### config.mk
export PLATFORM = ihp-sg13g2
export DESIGN_NAME = gumnut_port_timer
export DESIGN_NICKNAME = d
export VERILOG_FILES = /design/src/rtl/gumnut_port_timer.sv
export SDC_FILE = /design/constraint.sdc
export NUM_CORES = 1
export LEC_CHECK = 0
export BUFFER_PORTS_ARGS = -buffer_cell sg13g2_buf_2
export CAP_MARGIN = 10
export CORE_MARGIN = 20
export CORE_UTILIZATION = 40
export DETAILED_ROUTE_END_ITERATION = 8
export GPL_ROUTABILITY_DRIVEN = 0
export MAX_ROUTING_LAYER = Metal4
export PLACE_DENSITY = 0.59
export SLEW_MARGIN = 25
export SYNTH_ARGS = -nofsm -noshare
export SYNTH_HDL_FRONTEND = slang
export SYNTH_SLANG_ARGS = --single-unit
### constraint.sdc
create_clock -name clk_i -period 2.3 [get_ports clk_i]
set_input_delay 0.23 -clock clk_i [delete_from_list [all_inputs] [get_ports clk_i]]
set_output_delay 0.23 -clock clk_i [all_outputs]
set_load 0.02 [all_outputs]
### src/rtl/gumnut_port_timer.sv
`default_nettype none
// ============================================================================
//  Module   : gumnut_port_timer
//  Purpose  : Programmable 8-bit down-counter timer on the Gumnut I/O port
//             bus. An 8-bit prescaler divides the clock into ticks. Each tick
//             decrements COUNT. When COUNT reaches 0, the next tick expires
//             the timer and either reloads (AUTO) or stops (one-shot). An
//             expiry sets EXP, which drives a maskable interrupt request.
//  Revision : 1.0 - initial release
// ----------------------------------------------------------------------------
//  Ports
//    clk_i      in   1  system clock
//    rst_i      in   1  asynchronous active-low reset
//    cyc_i      in   1  port bus cycle qualifier
//    stb_i      in   1  port bus strobe
//    we_i       in   1  write enable
//    adr_i      in   8  port address
//    dat_i      in   8  write data
//    ack_o      out  1  registered one-cycle acknowledge
//    dat_o      out  8  read data, zero whenever ack_o is low
//    int_ack_i  in   1  interrupt acknowledge (clears EXP)
//    int_req_o  out  1  registered interrupt request (EXP & IE)
//  Register map (offset from BASE_ADDR)
//    0 CTRL     rw   [0] EN, [1] AUTO, [2] IE
//    1 STATUS        [0] EXP (write 1 to clear), [1] EN (read-only)
//    2 RELOAD   rw
//    3 COUNT    rw   read returns the live count; write loads the counter
//    4 PRESCALE rw   writing restarts the prescaler
// ============================================================================
module gumnut_port_timer #(
  parameter logic [7:0] BASE_ADDR    = 8'hF0,
  parameter logic [7:0] RESET_RELOAD = 8'hFF
) (
  input  logic       clk_i,
  input  logic       rst_i,
  input  logic       cyc_i,
  input  logic       stb_i,
  input  logic       we_i,
  input  logic [7:0] adr_i,
  input  logic [7:0] dat_i,
  output logic       ack_o,
  output logic [7:0] dat_o,
  input  logic       int_ack_i,
  output logic       int_req_o
);

  // Address decode and bus qualification
  logic [2:0] offset;
  logic       base_match;
  logic       decoded;
  logic       hit;
  logic       wr;
  logic       wr_ctrl;
  logic       wr_status;
  logic       wr_reload;
  logic       wr_count;
  logic       wr_prescale;

  // Register state
  logic       en;
  logic       auto_rl;
  logic       ie;
  logic       exp_flag;
  logic [7:0] reload;
  logic [7:0] count;
  logic [7:0] prescale;
  logic [7:0] presc_cnt;

  // Timing events
  logic       tick;
  logic       expire;
  logic       exp_clear;

  // Bus response
  logic [7:0] rd_data;
  logic       ack_q;
  logic [7:0] dat_q;
  logic       int_req_q;

  assign offset     = adr_i[2:0];
  // BASE_ADDR is 8-aligned, so the upper five bits select the block and the
  // low three bits select a register; offsets 5..7 are left undecoded.
  assign base_match = (adr_i[7:3] == BASE_ADDR[7:3]);
  assign decoded    = base_match && (offset <= 3'd4);

  // Gating with the registered ack forces a gap after every acknowledge, so
  // a master holding stb_i sees ack on alternate cycles only.
  assign hit        = cyc_i && stb_i && decoded && !ack_q;
  assign wr         = hit && we_i;

  assign wr_ctrl     = wr && (offset == 3'd0);
  assign wr_status   = wr && (offset == 3'd1);
  assign wr_reload   = wr && (offset == 3'd2);
  assign wr_count    = wr && (offset == 3'd3);
  assign wr_prescale = wr && (offset == 3'd4);

  assign tick      = en && (presc_cnt == prescale);
  assign expire    = tick && (count == 8'd0);
  assign exp_clear = int_ack_i || (wr_status && dat_i[0]);

  // Read multiplexer, sampled into dat_q on the hit cycle
  always_comb begin
    rd_data = 8'h00;
    case (offset)
      3'd0:    rd_data = {5'b00000, ie, auto_rl, en};
      3'd1:    rd_data = {6'b000000, en, exp_flag};
      3'd2:    rd_data = reload;
      3'd3:    rd_data = count;
      3'd4:    rd_data = prescale;
      default: rd_data = 8'h00;
    endcase
  end

  // Bus acknowledge and read data. Write acks return zero data.
  always_ff @(posedge clk_i or negedge rst_i) begin
    if (!rst_i) begin
      ack_q <= 1'b0;
      dat_q <= 8'h00;
    end else begin
      ack_q <= hit;
      dat_q <= (hit && !we_i) ? rd_data : 8'h00;
    end
  end

  // Prescaler: counts 0..PRESCALE while enabled, held at 0 otherwise
  always_ff @(posedge clk_i or negedge rst_i) begin
    if (!rst_i) begin
      prescale  <= 8'h00;
      presc_cnt <= 8'h00;
    end else begin
      if (wr_prescale) begin
        prescale <= dat_i;
      end
      if (wr_prescale || !en || tick) begin
        presc_cnt <= 8'h00;
      end else begin
        presc_cnt <= presc_cnt + 8'd1;
      end
    end
  end

  // Reload and count. A bus write to COUNT takes priority over a tick.
  always_ff @(posedge clk_i or negedge rst_i) begin
    if (!rst_i) begin
      reload <= RESET_RELOAD;
      count  <= RESET_RELOAD;
    end else begin
      if (wr_reload) begin
        reload <= dat_i;
      end
      if (wr_count) begin
        count <= dat_i;
      end else if (tick) begin
        if (count != 8'd0) begin
          count <= count - 8'd1;
        end else if (auto_rl) begin
          count <= reload;
        end
      end
    end
  end

  // Control. A one-shot expiry clears EN unless the bus writes CTRL in the
  // same cycle, in which case the written value stands.
  always_ff @(posedge clk_i or negedge rst_i) begin
    if (!rst_i) begin
      en      <= 1'b0;
      auto_rl <= 1'b0;
      ie      <= 1'b0;
    end else begin
      if (wr_ctrl) begin
        en      <= dat_i[0];
        auto_rl <= dat_i[1];
        ie      <= dat_i[2];
      end else if (expire && !auto_rl) begin
        en <= 1'b0;
      end
    end
  end

  // Expiry flag (set beats clear) and the interrupt request, which follows
  // the registered EXP & IE one cycle later.
  always_ff @(posedge clk_i or negedge rst_i) begin
    if (!rst_i) begin
      exp_flag  <= 1'b0;
      int_req_q <= 1'b0;
    end else begin
      if (expire) begin
        exp_flag <= 1'b1;
      end else if (exp_clear) begin
        exp_flag <= 1'b0;
      end
      int_req_q <= exp_flag && ie;
    end
  end

  assign ack_o     = ack_q;
  assign dat_o     = dat_q;
  assign int_req_o = int_req_q;

endmodule
`default_nettype wire

-- After elaboration in Yosys (flattened, before gate mapping)
Cells that the tools add are included.
- equality and inequality tests: 6
- add/subtract/negate cells: 2
- reductions and logical operators: 31
- magnitude comparators: 1
- multiplexer cells: 11
- operators by type and width (operator ; count):
    2-to-1 mux 8 bit ; 6
    one-hot mux 8 bit (5 select lines) ; 1
    logical AND 1 bit ; 16
    adder 8 x 1 -> 8 bit, second input constant ; 1
    == test 8 bit ; 1
    zero test 8 bit ; 1
    nonzero test 8 bit ; 1
    subtractor 8 x 1 -> 8 bit, second input constant ; 1
    == test 3 x 2 -> 1 bit, second input constant ; 2
    nonzero test 2 bit ; 3
    == test 5 bit, second input constant ; 1
    zero test 1 bit ; 4
    2-to-1 mux 1 bit ; 4
    == test 3 x 1 -> 1 bit, second input constant ; 1
    == test 3 bit, second input constant ; 1
    less-or-equal comparator 3 bit, second input constant ; 1
    zero test 3 bit ; 1
    logical OR 1 bit ; 3
    nonzero test 3 bit ; 1
    AND reduction 2 bit ; 1
- output and inout port bits: 10
- input port bits: 22
- word-level logic and storage cells: 62
- register bits after elaboration: 46

-- Depth between registers and ports, before layout
Gate-level depths: netlist of run 1.
- depth in word-level cells: 10
- depth in mapped cells: 7
- gate-level depth less buffers: 5

-- Worst setup path before layout of run 1
Ideal clock, no wire load.
- kind: register -> register
- start: reg presc_cnt[1]
- end: reg count[3]
- data required time: 2178 ps
- path slack: 1089 ps
- setup time: 122 ps
- clock period less this slack: 1211 ps
- stages on the path, launching flop included: 6
- buffers on the path: 0
- arrival time: 1089 ps
- cell sequence: dfrbpq_1 > xnor2_1 > nand4_1 > nor4_1 > mux2_1 > mux2_1
- word-level cells in the longest chain between the ends: 4
- ends and longest elaborated chain (element ; RTL line ; RTL):
    start, declared ; 67 ; logic [7:0] presc_cnt;
    start signal, assigned ; 137 ; presc_cnt <= presc_cnt + 8'd1;
    == test 8 bit ; 97 ; assign tick = en && (presc_cnt == prescale);
    logical AND 1 bit ; 97 ;
    nonzero test 2 bit (no source line) ; n/a ;
    AND reduction 2 bit (no source line) ; n/a ;
    end signal, assigned ; 152 ; count <= dat_i;
    end signal, assigned ; 155 ; count <= count - 8'd1;
    end signal, assigned ; 157 ; count <= reload;
    end, declared ; 65 ; logic [7:0] count;
No other way between the ends.
A chain may end at the register's enable or synchronous reset.

-- Worst setup path after layout of run 1
- start: reg ack_q (netlist: ack_o)
- end: reg reload[5]
- word-level cells in the longest chain between the ends: 4
- ends and longest elaborated chain (element ; RTL line ; RTL):
    start, declared ; 76 ; logic ack_q;
    start signal, assigned ; 120 ; ack_q <= hit;
    zero test 1 bit ; 88 ; assign hit = cyc_i && stb_i && decoded && !ack_q;
    logical AND 1 bit ; 88 ;
    logical AND 1 bit ; 89 ; assign wr = hit && we_i;
    logical AND 1 bit ; 93 ; assign wr_reload = wr && (offset == 3'd2);
    end signal, assigned ; 149 ; reload <= dat_i;
    end, declared ; 64 ; logic [7:0] reload;
No other way between the ends.

==> flow_summary.yaml, run 1 <==
clocking:
  ctsHoldBuffers: 0
  clk_latency_ns: 0.23
  cts_buffers: 9
  cts_tree: "built"
  cts.clk_slew.worst_paths_ns: 0.04
  cts_setup_buffers: 0
  cts_buffer_depth: 2
  ctsResizeCount: 0
  htreeDepth: 3
  cts_root_buf: "buf_4"
  cts.sinks: 46
critical_path:
  path_buf_inv: 1
  reg2reg_depth: 5
  cp_data_arrival_time_ns: 1.60
  cp-endpoint: "reload[5]"
  crit_chain: "nand2b_1 -> nor4_2 -> nand4_1 -> buf_1 -> o21ai_1"
  endpoint_kind: "flip-flop"
  critPathLaunchType: "flip-flop"
  cp.depth: 5
  cp_max_fo: 8
  ff2ff_setup_slack_ns: 0.80
  crit_required_ns: 2.40
  critPathKind: "reg2reg"
  crit_family: "simple AND/OR/NAND/NOR gates"
  worstSetupStartpoint: "ack_o"
  r2r-start: "ack_o"
  r2r-end: "reload[5]"
  slowest_stage: "nand4_1"
  cp_slowest_stage_delay_ns: 0.47
yosys:
  synth_top_area_cell: "dfrbpq_1"
  synth_cells: 252
  syn_nets: 274
  syn_area_per_cell_um2: 17.3
  ys_ff_latch: 46
  synthFlopType: "dfrbpq_1"
  synth_area_leaders: "dfrbpq_1 52%, mux2_1 5.4%, o21ai_1 4.8%"
  ys_seq_area_share_pct: 51.6
  synth_most_common_cell: "dfrbpq_1"
  netlist-cell-type-count: 29
  netlist.area_leader.share_pct: 51.6
  yosysWarnings: 1
  synthesis.area_um2: 4370
  synth_top_cells_by_count: "46 x dfrbpq_1, 23 x nand2_1, 23 x o21ai_1, 22 x nor2_1"
global_routing:
  grt_pass1_vias: 2074
  antenna_found_initial: 0
  grt_max_degree: 9
  grt_util_all_layers_pct: 7.78
  gr-total-overflow: 0
  grt_pass1_wl_mm: 13.0
floorplan:
  die_h_um: 144
  initial_utilization_pct: 42.7
  n_tap_cell: 0
  std_cell_rows: 26
  core_area_um2: 10200
  fp.dieArea_um2: 20900
  ioPinCount: 32
  die_w_um: 144
sta:
  rsz0062_at_grt: "no"
  worst_pin_slew_ns: 0.427
  drv_fanout: 0
  fin_skew_ns: 0.00658
  period_share_pct: 65.3
  setup_violations: 0
  totalNegativeSetupSlack_ns: 0
  maxSlewViolCount: 0
  max_slew_margin_pct: 83.0
  fmax_mhz: 666
  hold_viol_final: 0
  period_needed_ns: 1.50
flow_run:
  drv_cap: 0
placed_design:
  hpwl_mm: 6.43
  io_buffers: 31
route:
  drtIter0Drc: 150
  drt-pass1-iter-count: 4
  post_drt_wl_per_cell_um: 27.3
  vias: 1941
  ant_nets: 0
  drc: 0
  viasPerCell: 6.49
  drt_wl_total_mm: 8.15
pwr:
  p_total_mw: 1.52
  power.leakage_nw: 352
  pwr_density_cell_nw_per_um2: 316
  ir_drop_uv: 2180
cells_and_area:
  drive_gt1_share_pct: 14.4
  layout.nets: 321
  antenna_cells: 0
  area_delta_synth_final_pct: 10.2
hold_path:
  hp-class: "in2reg"
status:
  outcome: "finished, final reports clean"
per-stage QoR:
step / hold slack [ns] / instance area [µm²] / instances / util, % / setup WS (ns)
after floorplan: 0.266 / 4370 / 252 / - / 1.09
after global placement: 0.291 / 4670 / 288 / 45.6 / 0.709
after detailed placement: 0.290 / 4670 / 288 / 45.6 / 0.671
after CTS: 0.135 / 4810 / 299 / 47.0 / 0.778
after global routing: 0.129 / 4810 / 299 / 47.0 / 0.631
final: 0.148 / 4810 / 299 / 47.0 / 0.798
cell type report:
cell class	instances	area [µm²]
sequential	46	2250
clock inverter	2	10.9
multi-input combinational	187	1980
timing repair buffer	46	392
inverter	9	49.0
fill	630	5430
clock buffer	9	131
cell usage in the layout (no fill, tap or decap):
| cell | count |
|---|---|
| a21o_1 | 3 |
| a21oi_1 | 8 |
| a221oi_1 | 5 |
| a22oi_1 | 7 |
| and2_1 | 8 |
| and3_1 | 3 |
| and4_1 | 3 |
| buf_1 | 14 |
| buf_2 | 32 |
| buf_4 | 9 |
| dfrbpq_1 | 46 |
| inv_1 | 11 |
| mux2_1 | 13 |
| mux4_1 | 1 |
| nand2_1 | 23 |
| nand2b_1 | 13 |
| nand3_1 | 12 |
| nand3b_1 | 2 |
| nand4_1 | 8 |
| nor2_1 | 22 |
| nor2b_1 | 4 |
| nor3_1 | 7 |
| nor3_2 | 1 |
| nor4_1 | 4 |
| nor4_2 | 1 |
| o21ai_1 | 23 |
| or4_1 | 1 |
| xnor2_1 | 11 |
| xor2_1 | 4 |
cells by family after synthesis:
group,Yosys count,share of synthesized area [%]
AOI/OAI and AO/OA,46,10.7
buffers and inverters,19,3.16
xor gates and xnor gates,15,4.99
DFF,46,51.6
muxes,14,6.27
and+or+nand+nor,112,23.3
registers in the layout, summed over array words and instances (netlist names), 8 cells and up:
register and flops:
count 8, dat_o 8, presc_cnt 8, prescale 8
reload 8
metal layers:
| layer | share of wire [%] | up-vias | routed length [µm] | GRT usage, % |
|---|---|---|---|---|
| Metal2 | 53 | 898 | 4300 | 13.4 |
| Metal5 | 0 | - | 0 | - |
| Metal3 | 46 | 20 | 3770 | 9.43 |
| Metal1 | - | 1023 | - | - |
| Metal4 | 0.95 | 0 | 77 | 0 |
power breakdown:
| part | internal, mW | switching (mW) |
|---|---|---|
| registers | 1.10 | 0.0139 |
| logic | 0.0396 | 0.0502 |
| clock network | 0.146 | 0.167 |
| total | 1.29 | 0.231 |
worst reg2reg max path: stages, from the launching register on:
cell	delay, ns
dfrbpq_1	0.18
nand2b_1	0.10
nor4_2	0.31
nand4_1	0.47
buf_1	0.22
o21ai_1	0.10
how the worst min path moves through the flow:
stage | from | end | slack [ns] | depth (start not counted)
2_1_floorplan | ie | int_req_o | 0.27 | 1
3_3_place_gp | exp_flag | int_req_o | 0.29 | 1
3_5_place_dp | ie | int_req_o | 0.29 | 1
4_1_cts | dat_i[7] | reload[7] | 0.13 | 2
5_1_grt | dat_i[7] | reload[7] | 0.13 | 2
6_report | dat_i[3] | reload[3] | 0.15 | 2
No activity file was read; power rests on OpenSTA's default activity.
==> run 2: changes to the inputs <==
--- a/config.mk
+++ b/config.mk
@@ -5,6 +5,7 @@
 export SDC_FILE = /design/constraint.sdc
 export NUM_CORES = 1
 export LEC_CHECK = 0
+export ABC_AREA = 1
 export BUFFER_PORTS_ARGS = -buffer_cell sg13g2_buf_2
 export CAP_MARGIN = 10
 export CORE_MARGIN = 20
@@ -12,7 +13,7 @@
 export DETAILED_ROUTE_END_ITERATION = 8
 export GPL_ROUTABILITY_DRIVEN = 0
 export MAX_ROUTING_LAYER = Metal4
-export PLACE_DENSITY = 0.59
+export PLACE_DENSITY = 0.58
 export SLEW_MARGIN = 25
 export SYNTH_ARGS = -nofsm -noshare
 export SYNTH_HDL_FRONTEND = slang
==> constraint.sdc (replaced) <==
create_clock -name clk_i -period 1.5 [get_ports clk_i]
set_input_delay 0.15 -clock clk_i [delete_from_list [all_inputs] [get_ports clk_i]]
set_output_delay 0.15 -clock clk_i [all_outputs]
set_load 0.02 [all_outputs]
==> run 2 against run 1 <==
Clock power up 55%. Count of clock-buffer cells in the layout is the same. Worst hold slack got worse by 0.081 ns. Synthesized cell count is 22% higher. Sequential power rose by 74%. Register-to-register slack worse by 0.58 ns. Cell count increased by 21%. Setup slack got worse by 0.58 ns. Combinational power grew to 5.4 times the previous value. Non-clock buffer count is 5 higher. Critical endpoint is now count[2].
==> flow_summary.yaml, run 2 <==
status:
  outcome: "finished, final reports clean"
pwr:
  switching_share_pct: 21.4
  power_frac_comb_pct: 16.8
  p_total_mw: 2.90
  pwr-share-clk_pct: 16.8
  power.internal_mw: 2.28
  sequentialPowerShare_pct: 66.4
  ir_drop_uv: 9540
  pwr_density_cell_nw_per_um2: 590
  p_switching_mw: 0.622
  power.leakage_nw: 370
critical_path:
  worstSetupStartpoint: "count[0]"
  cp_max_fo: 6
  crit_required_ns: 1.62
  critPathKind: "reg2reg"
  r2r-end: "count[2]"
  reg2reg_depth: 9
  cp-endpoint: "count[2]"
  critPathLaunchType: "flip-flop"
  r2r-start: "count[0]"
  ff2ff_setup_slack_ns: 0.22
  cp_data_arrival_time_ns: 1.40
  endpoint_kind: "flip-flop"
cells_and_area:
  layout.nets: 384
  area_delta_synth_final_pct: 11.1
  post-route-util_pct: 46.1
  antenna_cells: 0
  fill_cells: 689
  layout_common_cells: "68 x nand2_1, 46 x dfrbpq_1, 43 x inv_1"
  final_common_cell: "nand2_1"
  drive_gt1_share_pct: 14.9
yosys:
  synth_area_leaders: "dfrbpq_1 51%, nand2_1 11%, nor2_1 5.1%"
  synthesis.area_um2: 4430
  ys_ff_latch: 46
  synthFlopType: "dfrbpq_1"
  synth_cells: 307
  netlist-cell-type-count: 26
  ys_seq_area_share_pct: 50.9
  yosysWarnings: 1
  synth_top_area_cell: "dfrbpq_1"
  syn_nets: 329
  syn_area_per_cell_um2: 14.4
  netlist.area_leader.share_pct: 50.9
  synth_most_common_cell: "nand2_1"
  synth_top_cells_by_count: "68 x nand2_1, 46 x dfrbpq_1, 41 x inv_1, 31 x nor2_1, 22 x o21ai_1"
clocking:
  ctsHoldBuffers: 0
  cts_buffers: 9
  cts_tree: "built"
  htreeDepth: 3
  cts.clk_slew.worst_paths_ns: 0.05
  cts.sinks: 46
  cts_buffer_depth: 2
  clk_latency_ns: 0.23
  cts_setup_buffers: 0
  cts_root_buf: "buf_4"
  ctsResizeCount: 0
sta:
  totalNegativeSetupSlack_ns: 0
  layout_setup_ws_ns: 0.221
  maxSlewViolCount: 0
  whs_ns: 0.0668
  drv_fanout: 0
  period_needed_ns: 1.28
  setup_violations: 0
  period_share_pct: 85.3
  fin_skew_ns: 0.00609
  rsz0062_at_grt: "no"
  max_slew_margin_pct: 84.2
  worst_pin_slew_ns: 0.397
  fmax_mhz: 782
  hold_viol_final: 0
floorplan:
  std_cell_rows: 27
  core_area_um2: 10700
  fp.dieArea_um2: 21100
  ioPinCount: 32
  die_h_um: 145
  initial_utilization_pct: 41.5
  die_w_um: 145
  n_tap_cell: 0
hold_path:
  hp-class: "in2reg"
global_routing:
  grt_max_degree: 9
  gr-total-overflow: 0
  antenna_found_initial: 0
  grt_util_all_layers_pct: 7.59
  grt_pass1_vias: 2105
  grt_pass1_wl_mm: 12.9
placed_design:
  pre_cts_slack_ns: 0.154
  hpwl_mm: 6.43
  io_buffers: 31
route:
  drtIter0Drc: 107
  viasPerCell: 5.79
  drc: 0
  post_drt_wl_per_cell_um: 21.9
  drt-pass1-iter-count: 4
  vias: 2097
  drt_wl_total_mm: 7.94
  ant_nets: 0
flow_run:
  drv_cap: 0
[run 2: cell count changes in the layout (fill, tap and decap cells not counted), sizes merged, moves of 5 or more]
cell    change
nand2      +49
xnor2       -7
nand2b      -5
and2        -5
nand3       +5
inv        +32
nor2       +10
a21oi      +10
buf         +5
mux2       -13
[run 2: layout make-up]
type	count	area (µm²)	area share (%)
inverters	41	223	4.54
repair buffers	51	441	8.96
flip-flops and latches	46	2250	45.8
multi-input cells	213	1860	37.8
clock inverters	2	10.9	0.221
clock buffers	9	131	2.65
[run 2: worst min path at each step]
stage	slack, ns	to	cells past startpoint	start
after CTS	0.06	reload[7]	2	dat_i[7]
after global routing	0.04	reload[1]	2	dat_i[1]
final	0.07	reload[1]	2	dat_i[1]
after floorplan	0.23	reload[7]	1	dat_i[7]
after global placement	0.28	reload[7]	2	reload[7]
after detailed placement	0.28	reload[7]	2	reload[7]
[run 2: cells by family (layout without fill, tap and decap cells)]
logic type      Yosys count  in the layout  share of synthesized area [%]
buf+inv                  48            103                           7.09
xor+xnor                  6              6                           1.97
simple gates            155            155                           28.8
flops                    46             46                           50.9
compound gates           52             52                           11.3
[run 2: stage by stage]
stage / std cells / instance area, µm²
after CTS: 362 / 4920
after global placement: 351 / 4780
after floorplan: 307 / 4430
final: 362 / 4920
after detailed placement: 351 / 4780
after global routing: 362 / 4920
[run 2: power by group through the flow]
stage	Sequential [mW]	Clock, mW	Combinational, mW
finish	1.93	0.487	0.489
global route	1.94	0.546	0.565
CTS	1.93	0.502	0.490
detailed placement	1.95	0	0.486
global placement	1.95	0	0.487
floorplan	1.93	0	0.394
[run 2: metal layers]
layer | vias to the layer above | routed length (µm) | global-route usage (%) | share of wire [%]
Metal5 | - | 0 | - | 0
Metal4 | 0 | 115 | 0 | 1.4
Metal3 | 20 | 3540 | 8.77 | 45
Metal2 | 938 | 4290 | 13.6 | 54
Metal1 | 1139 | - | - | -
[run 2: critical path, cell delays in order, from the launching register on]
cell,delay (ns)
dfrbpq_1,0.23
nand2_2,0.10
nor3_2,0.10
nand4_1,0.15
nor2_2,0.15
nand2b_2,0.08
nand2b_2,0.08
buf_1,0.12
nand3_1,0.09
nand2_1,0.05
==> run 3: changes to the inputs <==
==> constraint.sdc (replaced) <==
create_clock -name clk_i -period 1.5 [get_ports clk_i]
set_input_delay 0.075 -clock clk_i [delete_from_list [all_inputs] [get_ports clk_i]]
set_output_delay 0.075 -clock clk_i [all_outputs]
set_load 0.02 [all_outputs]
==> run 3 against run 2 <==
Sequential power is essentially flat. First-iteration DRC count down 26%. Maximum frequency shrank 3.3%. Utilization is 1.1 points higher. Final area rose by 2.4%. Setup slack got worse by 0.044 ns. Worst hold slack lost 0.022 ns. Critical path depth stayed put. Routed wire length grew 1.6%. Critical path type unchanged.
==> flow_summary.yaml, run 3 (same netlist as run 2, synthesis figures left out) <==
status:
  outcome: "finished, final reports clean"
route:
  ant_nets: 0
  drt-pass1-iter-count: 4
  wl_metal4_um: 117
  drc: 0
  drt_wl_total_mm: 8.07
  post_drt_wl_per_cell_um: 21.8
  drtIter0Drc: 79
  wl_metal2_mm: 4.30
  wl_metal3_mm: 3.66
  vias: 2068
  viasPerCell: 5.59
global_routing:
  grt_pass1_vias: 2211
  antenna_found_initial: 0
  gr-total-overflow: 0
  grt_max_degree: 9
  grt_pass1_wl_mm: 13.2
  grt_util_all_layers_pct: 7.67
sta:
  period_needed_ns: 1.32
  period_share_pct: 88.2
  fin_skew_ns: 0.00944
  rsz0062_at_grt: "no"
  hold_viol_final: 0
  worst_pin_slew_ns: 0.388
  drv_fanout: 0
  fmax_mhz: 756
  totalNegativeSetupSlack_ns: 0
  maxSlewViolCount: 0
  setup_violations: 0
  max_slew_margin_pct: 84.5
  whs_ns: 0.0446
pwr:
  switching_share_pct: 21.3
  power.internal_mw: 2.29
  pwr-share-clk_pct: 16.6
  pwr_density_cell_nw_per_um2: 579
  power_frac_comb_pct: 17.2
  sequentialPowerShare_pct: 66.2
  p_switching_mw: 0.622
  ir_drop_uv: 9230
  power.leakage_nw: 370
cells_and_area:
  final_cell_count_no_fill: 370
  antenna_cells: 0
  area_delta_synth_final_pct: 13.7
  final_common_cell: "nand2_1"
  drive_gt1_share_pct: 13.8
  layout_common_cells: "68 x nand2_1, 46 x dfrbpq_1, 43 x inv_1"
  layout.nets: 392
clocking:
  cts_tree: "built"
  clk_latency_ns: 0.23
  cts.clk_slew.worst_paths_ns: 0.05
  cts_buffers: 9
  ctsResizeCount: 0
  htreeDepth: 3
  cts_root_buf: "buf_4"
  cts.sinks: 46
  cts_buffer_depth: 2
floorplan:
  std_cell_rows: 27
  n_tap_cell: 0
  ioPinCount: 32
  initial_utilization_pct: 41.5
  die_h_um: 145
  core_area_um2: 10700
  fp.dieArea_um2: 21100
  die_w_um: 145
hold_path:
  hp-class: "in2reg"
critical_path:
  cp_data_arrival_time_ns: 1.43
  cp_max_fo: 7
  crit_required_ns: 1.61
  critPathKind: "reg2reg"
  endpoint_kind: "flip-flop"
  critPathLaunchType: "flip-flop"
flow_run:
  drv_cap: 0
placed_design:
  io_buffers: 31
  dp.cells: 352
  hpwl_mm: 6.46
-- run 3: cell types whose count changed in the layout (fill, tap and decap cells not counted) --
cell,change
buf_1,+4
buf_2,-3
dlygate4sd3_1,+7
-- run 3: through the flow --
step / area, µm² / total power [mW] / setup WS [ns] / util, %
detailed placement: 4780 / 2.44 / 0.178 / 44.8
global route: 5040 / 3.06 / 0.000374 / 47.2
finish: 5040 / 2.92 / 0.177 / 47.2
CTS: 5040 / 2.94 / 0.165 / 47.2
floorplan: 4430 / 2.32 / 0.253 / -
global placement: 4780 / 2.44 / 0.175 / 44.8
-- run 3: layout make-up --
class / count / area (µm²)
inverter: 41 / 223
sequential: 46 / 2250
multi-input combinational: 213 / 1860
fill: 667 / 5640
clock inverter: 2 / 10.9
clock buffer: 9 / 131
timing repair buffer: 59 / 557
-- run 3: timing repair --
item | CTS | global route
hold endpoints to repair | 7 | 0
hold buffers | 7 | 0
setup buffers | 0 | 0
-- run 3: power groups by stage --
stage | sequential (mW) | combinational, mW | clock (mW)
global route | 1.94 | 0.569 | 0.552
floorplan | 1.93 | 0.394 | 0
CTS | 1.93 | 0.502 | 0.506
finish | 1.93 | 0.502 | 0.485
detailed placement | 1.95 | 0.487 | 0
global placement | 1.95 | 0.489 | 0
-- run 3: worst paths after layout --
kind / startpoint / end / cells past startpoint / slack, ns
hold reg to reg: exp_flag / int_req_o / 2 / 0.29
setup / recovery: count[1] / count[1] / 9 / 0.18
hold / removal: adr_i[7] / ack_o / 3 / 0.04
setup reg to reg: count[1] / count[1] / 9 / 0.18
min in group asynchronous: rst_i / count[6] / 1 / 0.08
max in group asynchronous: rst_i / count[1] / 3 / 0.93
-- run 3: layer usage --
| metal | GRT usage (%) | share of wire (%) |
|---|---|---|
| Metal2 | 13.4 | 53 |
| Metal3 | 9.13 | 45 |
| Metal4 | 0 | 1.4 |
| Metal5 | - | 0 |
-- run 3: critical path: stages (launching register included) --
cell and delay [ns]:
dfrbpq_1 0.24, nand2_2 0.11, nor3_2 0.10, nand4_1 0.19, nor2_2 0.11, buf_1 0.18, nand2_1 0.08, a21oi_1 0.09
nand2_1 0.07, nand2_1 0.04
